**src/rtl/fifo_pkg.sv**
```systemverilog
`default_nettype none
// ============================================================================
//  Package  : fifo_pkg
//  Purpose  : Shared constants and gray/binary helpers for the async FIFO
//             read- and write-side pointer blocks.
//  Revision : 1.0  initial release
// ============================================================================
package fifo_pkg;

  localparam int FIFO_ADDRSIZE = 4;
  localparam int PTRW          = FIFO_ADDRSIZE + 1;
  localparam int DEPTH         = 1 << FIFO_ADDRSIZE;

  // Helpers work on a wide container; any narrower pointer is zero-extended
  // into it, and zero upper bits convert to zero upper bits, so the low
  // bits of the result are exact for every width up to MAXW.
  localparam int MAXW = 32;

  function automatic logic [MAXW-1:0] bin2gray(input logic [MAXW-1:0] b);
    return b ^ (b >> 1);
  endfunction

  function automatic logic [MAXW-1:0] gray2bin(input logic [MAXW-1:0] g);
    logic [MAXW-1:0] b;
    b[MAXW-1] = g[MAXW-1];
    for (int i = MAXW - 2; i >= 0; i--) begin
      b[i] = b[i+1] ^ g[i];
    end
    return b;
  endfunction

endpackage
`default_nettype wire

```
**src/rtl/rptr_empty_lvl_if.sv**
```systemverilog
`default_nettype none
// ============================================================================
//  Interface : rptr_empty_lvl_if
//  Purpose   : Read-side request/status bundle of the async FIFO.
//  Revision  : 1.0  initial release
// ============================================================================
interface rptr_empty_lvl_if import fifo_pkg::*; #(
  parameter int ADDRSIZE = FIFO_ADDRSIZE
);

  logic                rinc;
  logic [ADDRSIZE:0]   rq2_wptr;
  logic [ADDRSIZE:0]   ae_thresh;
  logic                runderflow_clr;
  logic [ADDRSIZE-1:0] raddr;
  logic [ADDRSIZE:0]   rptr;
  logic                rempty;
  logic                ralmost_empty;
  logic [ADDRSIZE:0]   rlevel;
  logic                runderflow;

  // Reader / environment side
  modport master (
    output rinc, rq2_wptr, ae_thresh, runderflow_clr,
    input  raddr, rptr, rempty, ralmost_empty, rlevel, runderflow
  );

  // Pointer block side
  modport slave (
    input  rinc, rq2_wptr, ae_thresh, runderflow_clr,
    output raddr, rptr, rempty, ralmost_empty, rlevel, runderflow
  );

endinterface
`default_nettype wire

```
**src/rtl/rptr_empty_lvl_gray2bin.sv**
```systemverilog
`default_nettype none
// ============================================================================
//  Module   : gray2bin_conv
//  Purpose  : Combinational gray-to-binary converter, W bits wide.
//  Revision : 1.0  initial release
// ============================================================================
module gray2bin_conv #(
  parameter int W = 5
) (
  input  logic [W-1:0] gray,
  output logic [W-1:0] bin
);

  // Binary bit i is the parity of all gray bits from the MSB down to i.
  for (genvar i = 0; i < W; i++) begin : g_bit
    assign bin[i] = ^gray[W-1:i];
  end

endmodule
`default_nettype wire

```
**src/rtl/rptr_empty_lvl.sv**
```systemverilog
`default_nettype none
// ============================================================================
//  Module   : rptr_empty_lvl
//  Purpose  : Async FIFO read-side pointer, empty flag, fill level,
//             almost-empty flag and sticky underflow error (rclk domain).
//  Revision : 1.0  initial release
// ============================================================================
module rptr_empty_lvl import fifo_pkg::*; #(
  parameter int ADDRSIZE = FIFO_ADDRSIZE,
  parameter bit LVL_REG  = 1'b1
) (
  input  logic             rclk,
  input  logic             rrst_n,
  rptr_empty_lvl_if.slave  bus
);

  localparam int PW = ADDRSIZE + 1;

  logic [PW-1:0] rbin;
  logic [PW-1:0] rbinnext;
  logic [PW-1:0] rgraynext;
  logic [PW-1:0] rptr_q;
  logic [PW-1:0] wbin;
  logic          rempty_q;
  logic          runderflow_q;
  logic          rd_ok;

  gray2bin_conv #(.W(PW)) u_wptr_g2b (
    .gray (bus.rq2_wptr),
    .bin  (wbin)
  );

  // A read only advances the pointer when data is actually present.
  assign rd_ok     = bus.rinc & ~rempty_q;
  assign rbinnext  = rbin + PW'(rd_ok);
  assign rgraynext = (rbinnext >> 1) ^ rbinnext;

  // Binary/gray pointer pair and registered empty flag.
  always_ff @(posedge rclk or negedge rrst_n) begin
    if (!rrst_n) begin
      rbin     <= '0;
      rptr_q   <= '0;
      rempty_q <= 1'b1;
    end else begin
      rbin     <= rbinnext;
      rptr_q   <= rgraynext;
      rempty_q <= (rgraynext == bus.rq2_wptr);
    end
  end

  if (LVL_REG) begin : g_lvl_reg
    logic [PW-1:0] lvl_next;
    logic [PW-1:0] rlevel_q;
    logic          rae_q;

    assign lvl_next = wbin - rbinnext;

    // Level is taken from the post-read pointer so it stays aligned with rempty.
    always_ff @(posedge rclk or negedge rrst_n) begin
      if (!rrst_n) begin
        rlevel_q <= '0;
        rae_q    <= 1'b1;
      end else begin
        rlevel_q <= lvl_next;
        rae_q    <= (lvl_next <= bus.ae_thresh);
      end
    end

    assign bus.rlevel        = rlevel_q;
    assign bus.ralmost_empty = rae_q;
  end else begin : g_lvl_comb
    logic [PW-1:0] lvl_cur;

    assign lvl_cur           = wbin - rbin;
    assign bus.rlevel        = lvl_cur;
    assign bus.ralmost_empty = (lvl_cur <= bus.ae_thresh);
  end

  // Sticky underflow: a new violation outranks a clear in the same cycle.
  always_ff @(posedge rclk or negedge rrst_n) begin
    if (!rrst_n) begin
      runderflow_q <= 1'b0;
    end else if (bus.rinc && rempty_q) begin
      runderflow_q <= 1'b1;
    end else if (bus.runderflow_clr) begin
      runderflow_q <= 1'b0;
    end
  end

  assign bus.raddr      = rbin[ADDRSIZE-1:0];
  assign bus.rptr       = rptr_q;
  assign bus.rempty     = rempty_q;
  assign bus.runderflow = runderflow_q;

endmodule
`default_nettype wire

```
**src/flat_wrapper.sv**
```systemverilog
// flat-port wrapper written by rule: the top's interface ports become plain ports
module rptr_empty_lvl_flat import fifo_pkg::*;
#(
  parameter int ADDRSIZE = FIFO_ADDRSIZE,
  parameter bit LVL_REG  = 1'b1
)
  (rclk, rrst_n, bus_rinc, bus_rq2_wptr, bus_ae_thresh, bus_runderflow_clr, bus_raddr, bus_rptr, bus_rempty, bus_ralmost_empty, bus_rlevel, bus_runderflow);
  rptr_empty_lvl_if #(.ADDRSIZE(ADDRSIZE)) bus_i ();
  input  logic rclk;
  input  logic rrst_n;
  input wire logic [$bits(bus_i.rinc)-1:0] bus_rinc;
  input wire logic [$bits(bus_i.rq2_wptr)-1:0] bus_rq2_wptr;
  input wire logic [$bits(bus_i.ae_thresh)-1:0] bus_ae_thresh;
  input wire logic [$bits(bus_i.runderflow_clr)-1:0] bus_runderflow_clr;
  output wire logic [$bits(bus_i.raddr)-1:0] bus_raddr;
  output wire logic [$bits(bus_i.rptr)-1:0] bus_rptr;
  output wire logic [$bits(bus_i.rempty)-1:0] bus_rempty;
  output wire logic [$bits(bus_i.ralmost_empty)-1:0] bus_ralmost_empty;
  output wire logic [$bits(bus_i.rlevel)-1:0] bus_rlevel;
  output wire logic [$bits(bus_i.runderflow)-1:0] bus_runderflow;
  assign bus_i.rinc = bus_rinc;
  assign bus_i.rq2_wptr = bus_rq2_wptr;
  assign bus_i.ae_thresh = bus_ae_thresh;
  assign bus_i.runderflow_clr = bus_runderflow_clr;
  assign bus_raddr = bus_i.raddr;
  assign bus_rptr = bus_i.rptr;
  assign bus_rempty = bus_i.rempty;
  assign bus_ralmost_empty = bus_i.ralmost_empty;
  assign bus_rlevel = bus_i.rlevel;
  assign bus_runderflow = bus_i.runderflow;
  rptr_empty_lvl #(.ADDRSIZE(ADDRSIZE), .LVL_REG(LVL_REG)) u_core (.rclk(rclk), .rrst_n(rrst_n), .bus(bus_i));
endmodule
```
**config.mk**
```make
export PLATFORM = ihp-sg13g2
export DESIGN_NAME = rptr_empty_lvl_flat
export DESIGN_NICKNAME = d
export VERILOG_FILES = /design/src/rtl/fifo_pkg.sv /design/src/rtl/rptr_empty_lvl_if.sv /design/src/rtl/rptr_empty_lvl_gray2bin.sv /design/src/rtl/rptr_empty_lvl.sv /design/src/flat_wrapper.sv
export SDC_FILE = /design/constraint.sdc
export NUM_CORES = 1
export LEC_CHECK = 0
export BUFFER_PORTS_ARGS = -buffer_cell sg13g2_buf_2
export CAP_MARGIN = 20
export CELL_PAD_IN_SITES_DETAIL_PLACEMENT = 1
export CELL_PAD_IN_SITES_GLOBAL_PLACEMENT = 1
export CORE_MARGIN = 25
export CORE_UTILIZATION = 40
export CTS_BUF_LIST = sg13g2_buf_4
export CTS_CLUSTER_SIZE = 8
export DETAILED_ROUTE_END_ITERATION = 10
export GPL_ROUTABILITY_DRIVEN = 0
export GPL_TIMING_DRIVEN = 0
export HOLD_SLACK_MARGIN = 0.08
export PLACE_DENSITY = 0.82
export SYNTH_ARGS = -nofsm -noshare
export SYNTH_HDL_FRONTEND = slang
export SYNTH_SLANG_ARGS = --single-unit
```
**constraint.sdc**
```tcl
create_clock -name rclk -period 3.05 [get_ports rclk]
set_input_delay 0.305 -clock rclk [delete_from_list [all_inputs] [get_ports rclk]]
set_output_delay 0.305 -clock rclk [all_outputs]
set_load 0.01 [all_outputs]
```
==> results of run 1 <==
## how the worst max path moves through the flow
stage	start	end	slack, ns	cells after the start
finish	u_core.bus.rempty	u_core.bus.ralmost_empty	1.02	11
global placement	bus_rq2_wptr[3]	u_core.bus.ralmost_empty	0.95	10
floorplan	bus_rq2_wptr[3]	u_core.bus.ralmost_empty	1.32	9
detailed placement	bus_rq2_wptr[3]	u_core.bus.ralmost_empty	0.84	10
global route	u_core.bus.rempty	u_core.bus.ralmost_empty	0.86	11
CTS	bus_rq2_wptr[3]	u_core.bus.ralmost_empty	1.04	10
## stage by stage
step	util	instance area, µm²
6_report	0.492	2600
5_1_grt	0.492	2600
4_1_cts	0.492	2600
3_5_place_dp	0.475	2510
3_3_place_gp	0.466	2460
2_1_floorplan	-	2180
## cells by family (layout without fill, tap and decap cells)
kind of cell | after synthesis | after routing | share of synthesized area
AOI/OAI and AO/OA | 28 | 28 | 0.134
xor gates and xnor gates | 27 | 27 | 0.179
buffers and inverters | 18 | 63 | 0.0648
DFF | 17 | 17 | 0.381
muxes | 7 | 7 | 0.0698
and+or+nand+nor | 42 | 42 | 0.170
## critical path, cell delays in order, from the launching register on
cell      delay, ns
dfrbpq_1       0.26
and2_1         0.13
buf_4          0.09
buf_1          0.16
xnor2_1        0.22
nand3_1        0.09
o21ai_1        0.06
a221oi_1       0.32
mux2_2         0.21
nand2_1        0.08
a221oi_1       0.17
a22oi_1        0.09
## state kept, by name (all words and copies together) (netlist names)
signal	cells
u_core.bus.rlevel	5
u_core.rbin	5
u_core.bus.rptr	4
u_core.bus.ralmost_empty	1
u_core.bus.rempty	1
u_core.bus.runderflow	1
## Yosys cell counts, types with 3 or more instances
cell type | instances | area [µm²]
mux2_1 | 3 | 54.4
a21o_1 | 4 | 50.8
a221oi_1 | 3 | 43.5
nand2b_1 | 4 | 36.3
nand4_1 | 3 | 32.7
nand2_1 | 9 | 65.3
xor2_1 | 5 | 72.6
nor2_1 | 11 | 79.8
xnor2_1 | 22 | 319
mux2_2 | 3 | 59.9
inv_1 | 12 | 65.3
and2_1 | 3 | 27.2
a22oi_1 | 5 | 54.2
dfrbpq_1 | 17 | 833
o21ai_1 | 10 | 90.7
a21oi_1 | 6 | 54.4
## layout make-up
| class | instances | area (µm²) |
|---|---|---|
| timing repair buffer | 37 | 323 |
| clock inverter | 3 | 16.3 |
| fill | 384 | 2680 |
| clock buffer | 5 | 72.6 |
| inverter | 12 | 65.3 |
| multi-input combinational | 104 | 1210 |
| buffer | 6 | 76.2 |
| sequential | 17 | 833 |
## per-layer routing
metal | vias up | part of all wire
Metal2 | 505 | 0.61
Metal3 | 26 | 0.36
Metal1 | 577 | -
Metal4 | 0 | 0.030
Metal5 | - | 0
## power by group
part	switching [mW]	internal (mW)	total, mW
combinational	0.332	0.305	0.637
clock	0.0533	0.0631	0.117
sequential	0.0434	0.464	0.508
==> impl_metrics.toml, run 1 <==
[run_status]
status = "finished, final reports clean"

[timing]
fin_skew_ns = 0.00545
hold_ws_ns = 0.300
slew-limit-headroom = 0.850
setup_viol = 0
finalCriticalPeriod_ns = 2.03
drv_fanout = 0
worst_slew_pin_slew_ns = 0.376
hold_viol_final = 0
slew_violations = 0
setup_tns_ns = 0
worst_slack_ns = 1.02
rsz0062_at_grt = "no"
period_share = 0.665
max_freq_mhz = 493

[power_and_ir_drop]
p_total_mw = 1.26
ir_drop_uv = 3310
p_per_area_nw_per_um2 = 486
leakage_nw = 162

[cts]
cts_buffers = 5
h-tree-depth = 2
hold_buffers = 0
cts_setup_buffers = 0
clkTransAtPathRegs_ns = 0.04
clkSinkCount = 17
clock_latency_ns = 0.19
cts_resized = 0
cts_tree = "done"
cts_max_path_buffers = 2
clock-root-buffer = "buf_4"

[critical_path]
critical_path_class = "reg -> reg"
r2r_slack_ns = 1.02
rr_worst_depth = 11
startpoint_type = "flip-flop"
r2r_end = "u_core.bus.ralmost_empty"
cp.required_ns = 3.10
arrival_ns = 2.08
crit_path_max_fanout = 8
worst_setup_path_end_kind = "flip-flop"
r2r-start = "u_core.bus.rempty"

[yosys]
synth_warnings = 1
ys_types = 29
synth_seq_area_share = 0.381
synth_area_um2 = 2180
synth-main-ff-cell = "dfrbpq_1"
avgSynthCellArea_um2 = 15.7
syn-num-nets = 153
synth_cells = 139
ys_ff_latch = 17

[global_route]
metal4_usage = 0.00240
grt_pass1_vias = 1158
grt_pass1_wl_um = 7770
use_metal2 = 0.135
track_usage = 0.0454
overflow = 0
grtUsagemetal3 = 0.0547
grt-busiest-layer = "Metal2"
antenna_found_initial = 0
grt_max_degree = 9

[die]
ios = 31
initial_core_util = 0.414
die_area_um2 = 15400
die_x_um = 124
die_height_um = 124
core_area_um2 = 5270
tap_cells = 0
rows = 19

[route]
routed_wl_um = 4850
metal3_length_um = 1740
vias_per_cell = 6.02
wl_per_cell_um = 26.4
drt_iter0_drc = 59
drc = 0
drtPass1Iterations = 4
vias = 1108
antenna_left = 0
wl_metal2_um = 2970
metal4WireLength_um = 145

[cells_and_area]
nNetsFinal = 197
antenna_cells = 0
syn_to_final_growth_pct = 18.9
drive_gt1_frac = 0.228
finalNonFillerCells = 184
final_common_cell = "buf_2"
final_cell_mix = "31 x buf_2, 22 x xnor2_1, 17 x dfrbpq_1"

[place]
place_worst_setup_slack_ns = 0.841
dp_cells = 176
dpl.hpwl_um = 4070
port_buffers = 30

[min_path]
hp-class = "in -> async"

[job]
drv_cap = 0
(Power assumes the default switching activity.)
==> run 2, diff against run 1 <==
Settings changed: ABC_AREA from default to 1, PLACE_DENSITY 0.82 to 0.87.
Clock period 3.05 ns to 1.9 ns, I/O delays scaled along.
==> impl_metrics.toml, run 2 <==
[die]
die_height_um = 118
tap_cells = 0
initial_core_util = 0.425
rows = 17
core_area_um2 = 4320
die_area_um2 = 13900
die_x_um = 118
ios = 31

[yosys]
synth_seq_area_share = 0.454
synth_most_common_cell = "nand2_1"
synth_top_cell_area_share = 0.454
synth_area_um2 = 1830
synth_cells = 130
synth_xor_area_frac = 0.103
synth.largest_area_cell = "dfrbpq_1"
synth-main-ff-cell = "dfrbpq_1"
synth-simple-area-share = 0.331
syn-num-nets = 144
ys_types = 19
ys_ff_latch = 17
synth_comb_area_leader = "simple AND/OR/NAND/NOR gates"
avgSynthCellArea_um2 = 14.1
ys_top_cells_by_area = "dfrbpq_1 45%, nand2_1 12%, xnor2_1 9.5%, nand3_1 7.9%, inv_1 6.2%"
synth_warnings = 1
synth_compound_area_frac = 0.0376
synth_common_cells = "31 x nand2_1, 21 x inv_1, 17 x dfrbpq_1, 16 x nand3_1, 12 x xnor2_1"
synthMuxAreaShare = 0

[route]
routed_wl_um = 3820
wl_per_cell_um = 22.5
drtPass1Iterations = 4
antenna_left = 0
drc = 0
vias_per_cell = 5.02
drt_iter0_drc = 42
vias = 853

[global_route]
grt_max_degree = 9
grt_pass1_wl_um = 5990
antenna_found_initial = 0
track_usage = 0.0409
overflow = 0
grt_pass1_vias = 883

[cells_and_area]
antenna_cells = 0
syn_to_final_growth_pct = 20.5
drive_gt1_frac = 0.318
final_cell_mix = "31 x nand2_1, 30 x buf_2, 24 x inv_1"
final_common_cell = "nand2_1"
nNetsFinal = 183
fin_util = 0.512

[timing]
hold_ws_ns = 0.150
slew-limit-headroom = 0.909
drv_fanout = 0
setup_viol = 0
rsz0062_at_grt = "no"
hold_viol_final = 0
fin_skew_ns = 0.00488
setup_tns_ns = 0
finalCriticalPeriod_ns = 1.42
slew_violations = 0
period_share = 0.748
worst_slew_pin_slew_ns = 0.227
max_freq_mhz = 704

[place]
port_buffers = 30
dpl.hpwl_um = 3300

[critical_path]
crit_path_max_fanout = 4
worst_setup_path_end_kind = "flip-flop"
critical_path_class = "reg -> reg"
arrival_ns = 1.49
startpoint_type = "flip-flop"
cp.required_ns = 1.97

[power_and_ir_drop]
p_per_area_nw_per_um2 = 793
p_total_mw = 1.75
leakage_nw = 125
ir_drop_uv = 7820

[cts]
cts_tree = "done"
cts_buffers = 5
cts_max_path_buffers = 2
h-tree-depth = 2
clock-root-buffer = "buf_4"
hold_buffers = 0
clkSinkCount = 17
cts_setup_buffers = 0
cts_resized = 0
clock_latency_ns = 0.19
clkTransAtPathRegs_ns = 0.04

[run_status]
status = "finished, final reports clean"

[min_path]
hp-class = "in -> reg"

[job]
drv_cap = 0
run 2: cell families (layout without fill, tap and decap cells):
family                 after synthesis  in the layout
XOR/XNOR                            13             13
AO/OA/AOI/OAI                        6              6
buffers and inverters               24             64
flip-flops                          17             17
AND/OR/NAND/NOR                     70             70
run 2: critical path: stages, from the launching register on:
cell,delay (ns)
dfrbpq_1,0.20
nand3_1,0.18
nor2_2,0.11
inv_1,0.07
nand2_1,0.05
nand2_2,0.07
nor2_1,0.08
inv_2,0.06
nand2_1,0.05
inv_1,0.04
nand2_1,0.05
nand2_1,0.08
nand2_1,0.05
nand2_1,0.07
a21oi_2,0.07
nand2_1,0.05
nand2_1,0.03
run 2: power breakdown:
part           internal [mW]  switching, mW  total [mW]
Combinational          0.326          0.459       0.785
Sequential             0.737         0.0422       0.780
Clock                  0.101         0.0874       0.189
run 2: final timing paths:
path / slack (ns) / depth (start not counted) / from / to
setup / recovery: 0.48 / 16 / u_core.bus.rempty / u_core.bus.ralmost_empty
hold / removal: 0.15 / 2 / bus_runderflow_clr / u_core.bus.runderflow
setup reg to reg: 0.48 / 16 / u_core.bus.rempty / u_core.bus.ralmost_empty
hold reg to reg: 0.30 / 2 / u_core.bus.runderflow / u_core.bus.runderflow
max in group asynchronous: 1.16 / 3 / rrst_n / u_core.bus.rptr[2]
min in group asynchronous: 0.19 / 1 / rrst_n / u_core.rbin[0]
run 2: stage by stage:
stage | cells | worst slack [ns] | cell area, µm²
6_report | 170 | 0.479 | 2210
3_5_place_dp | 162 | 0.447 | 2120
4_1_cts | 170 | 0.481 | 2210
3_3_place_gp | 160 | 0.507 | 2110
2_1_floorplan | 130 | 0.671 | 1830
5_1_grt | 170 | 0.298 | 2210
run 2: layer usage:
| layer | wire (µm) | track usage |
|---|---|---|
| Metal2 | 2360 | 0.118 |
| Metal5 | 0 | 0 |
| Metal4 | 47 | 0 |
| Metal3 | 1410 | 0.0532 |
run 2: area by class of cell:
| type | count | area [µm²] |
|---|---|---|
| clock buffer | 5 | 72.6 |
| clock inverter | 3 | 16.3 |
| fill | 325 | 2110 |
| inverter | 24 | 136 |
| multi-input combinational | 89 | 865 |
| sequential | 17 | 833 |
| timing repair buffer | 32 | 287 |
==> run 3, diff against run 2 <==
Settings changed: CORE_UTILIZATION 40 to 37, PLACE_DENSITY 0.87 to 0.84.
Clock period 1.9 ns to 1.2 ns, I/O delays scaled along.
==> impl_metrics.toml, run 3 (synthesized netlist as in run 2, its figures left out) <==
[run_status]
status = "complete, but fails checks"
violations = "negative setup slack"

[cells_and_area]
antenna_cells = 0
final_cell_mix = "31 x buf_2, 22 x inv_1, 21 x nand2_2"
nNetsFinal = 203
syn_to_final_growth_pct = 32.0
drive_gt1_frac = 0.384
final_common_cell = "buf_2"

[route]
vias = 976
drtPass1Iterations = 4
drc = 0
antenna_left = 0
routed_wl_um = 4420
wl_per_cell_um = 23.3
drt_iter0_drc = 84
vias_per_cell = 5.14
metal4WireLength_um = 110
wl_metal2_um = 2730
metal3_length_um = 1580

[global_route]
grtUsagemetal3 = 0.0546
use_metal2 = 0.124
grt-busiest-layer = "Metal2"
grt_pass1_wl_um = 6520
overflow = 0
metal4_usage = 0
antenna_found_initial = 0
grt_pass1_vias = 955
grt_max_degree = 9
track_usage = 0.0426

[critical_path]
startpoint_type = "flip-flop"
worst_setup_path_end_kind = "flip-flop"
r2r-start = "u_core.bus.rempty"
rr_worst_depth = 13
r2r_slack_ns = -0.23
cp.required_ns = 1.27
r2r_end = "u_core.bus.ralmost_empty"
arrival_ns = 1.50
critical_path_class = "reg -> reg"
crit_path_max_fanout = 3

[die]
die_height_um = 120
ios = 31
core_area_um2 = 4740
die_x_um = 120
tap_cells = 0
rows = 18
die_area_um2 = 14500
initial_core_util = 0.387

[timing]
worst_slack_ns = -0.234
rsz0062_at_grt = "yes"
fin_skew_ns = 0.00340
hold_ws_ns = 0.122
worst_slew_pin_slew_ns = 0.238
hold_viol_final = 0
period_share = 1.19
drv_fanout = 0
finalCriticalPeriod_ns = 1.43
setup_viol = 4
max_freq_mhz = 698
slew_violations = 0
slew-limit-headroom = 0.905

[min_path]
hold-path-cell-count = 3
hold_end = "u_core.bus.runderflow"
min_from = "bus_rinc"
hp-class = "in -> reg"

[power_and_ir_drop]
p_per_area_nw_per_um2 = 1250
ir_drop_uv = 7160
p_total_mw = 3.03
leakage_nw = 135

[place]
dpl.hpwl_um = 3500
port_buffers = 30

[cts]
clkTransAtPathRegs_ns = 0.04
clkSinkCount = 17
cts_buffers = 5
h-tree-depth = 2
cts_max_path_buffers = 2
cts_tree = "done"
clock_latency_ns = 0.18
clock-root-buffer = "buf_4"

[job]
drv_cap = 0
==> run 3: cell types whose count changed in the layout (fill, tap and decap cells not counted), sizes merged <==
cell,before,now
buf,37,56
dlygate4sd3,0,1
==> run 3: worst max-delay path, cell delays in order (launching register included) <==
cell and delay [ns]:
dfrbpq_2 0.19, nand3_1 0.15, nor2_2 0.13, buf_1 0.10, nand2_2 0.07, nand2b_2 0.05, nand2_2 0.08, nand2b_1 0.08
and2_2 0.13, nand2b_1 0.07, nand3_1 0.09, a21oi_2 0.08, nand2_1 0.06, nand2_1 0.03
==> run 3: worst max-delay path by stage <==
stage	start	endpoint	cells past startpoint	slack, ns
3_5_place_dp	bus_rq2_wptr[3]	u_core.bus.ralmost_empty	15	-0.24
3_3_place_gp	bus_rq2_wptr[3]	u_core.bus.ralmost_empty	15	-0.14
5_1_grt	u_core.bus.rempty	u_core.bus.ralmost_empty	13	-0.40
6_report	u_core.bus.rempty	u_core.bus.ralmost_empty	13	-0.23
4_1_cts	u_core.bus.rempty	u_core.bus.ralmost_empty	11	-0.21
2_1_floorplan	u_core.rbin[0]	u_core.bus.ralmost_empty	16	-0.01
==> run 3: area by class of cell <==
class	instances	area, µm²
Fill cell	366	2310
Inverter	24	140
Timing Repair Buffer	52	443
Sequential cell	17	836
Clock buffer	5	72.6
Multi-Input combinational cell	89	914
Clock inverter	3	16.3
==> run 3: what timing repair did <==
item                                    in CTS  in global routing
pin swaps                                    9                 16
hold buffers                                 0                  1
resized for setup                            5                 11
endpoints found under the hold margin        0                  1
setup buffers                                4                 16
endpoints found under the setup margin       4                  5
==> run 3: report_power, final <==
| group | switching, mW | internal [mW] |
|---|---|---|
| Sequential | 0.0689 | 1.17 |
| Combinational | 0.846 | 0.650 |
| Clock | 0.134 | 0.160 |
==> run 3: layer usage <==
layer | vias to the layer above | part of all wire
Metal1 | 528 | -
Metal3 | 26 | 0.36
Metal4 | 0 | 0.025
Metal5 | - | 0
Metal2 | 422 | 0.62
==> run 3: per-stage QoR <==
step                setup slack (ns)  utilization  cell area [µm²]  instances  TNS, ns
CTS                           -0.210        0.478             2260        174   -0.611
finish                        -0.234        0.511             2420        190   -0.645
floorplan                    -0.0113            -             1840        130  -0.0113
global route                  -0.396        0.511             2420        190    -1.40
global placement              -0.137        0.447             2120        160   -0.205
detailed placement            -0.237        0.450             2130        162   -0.482
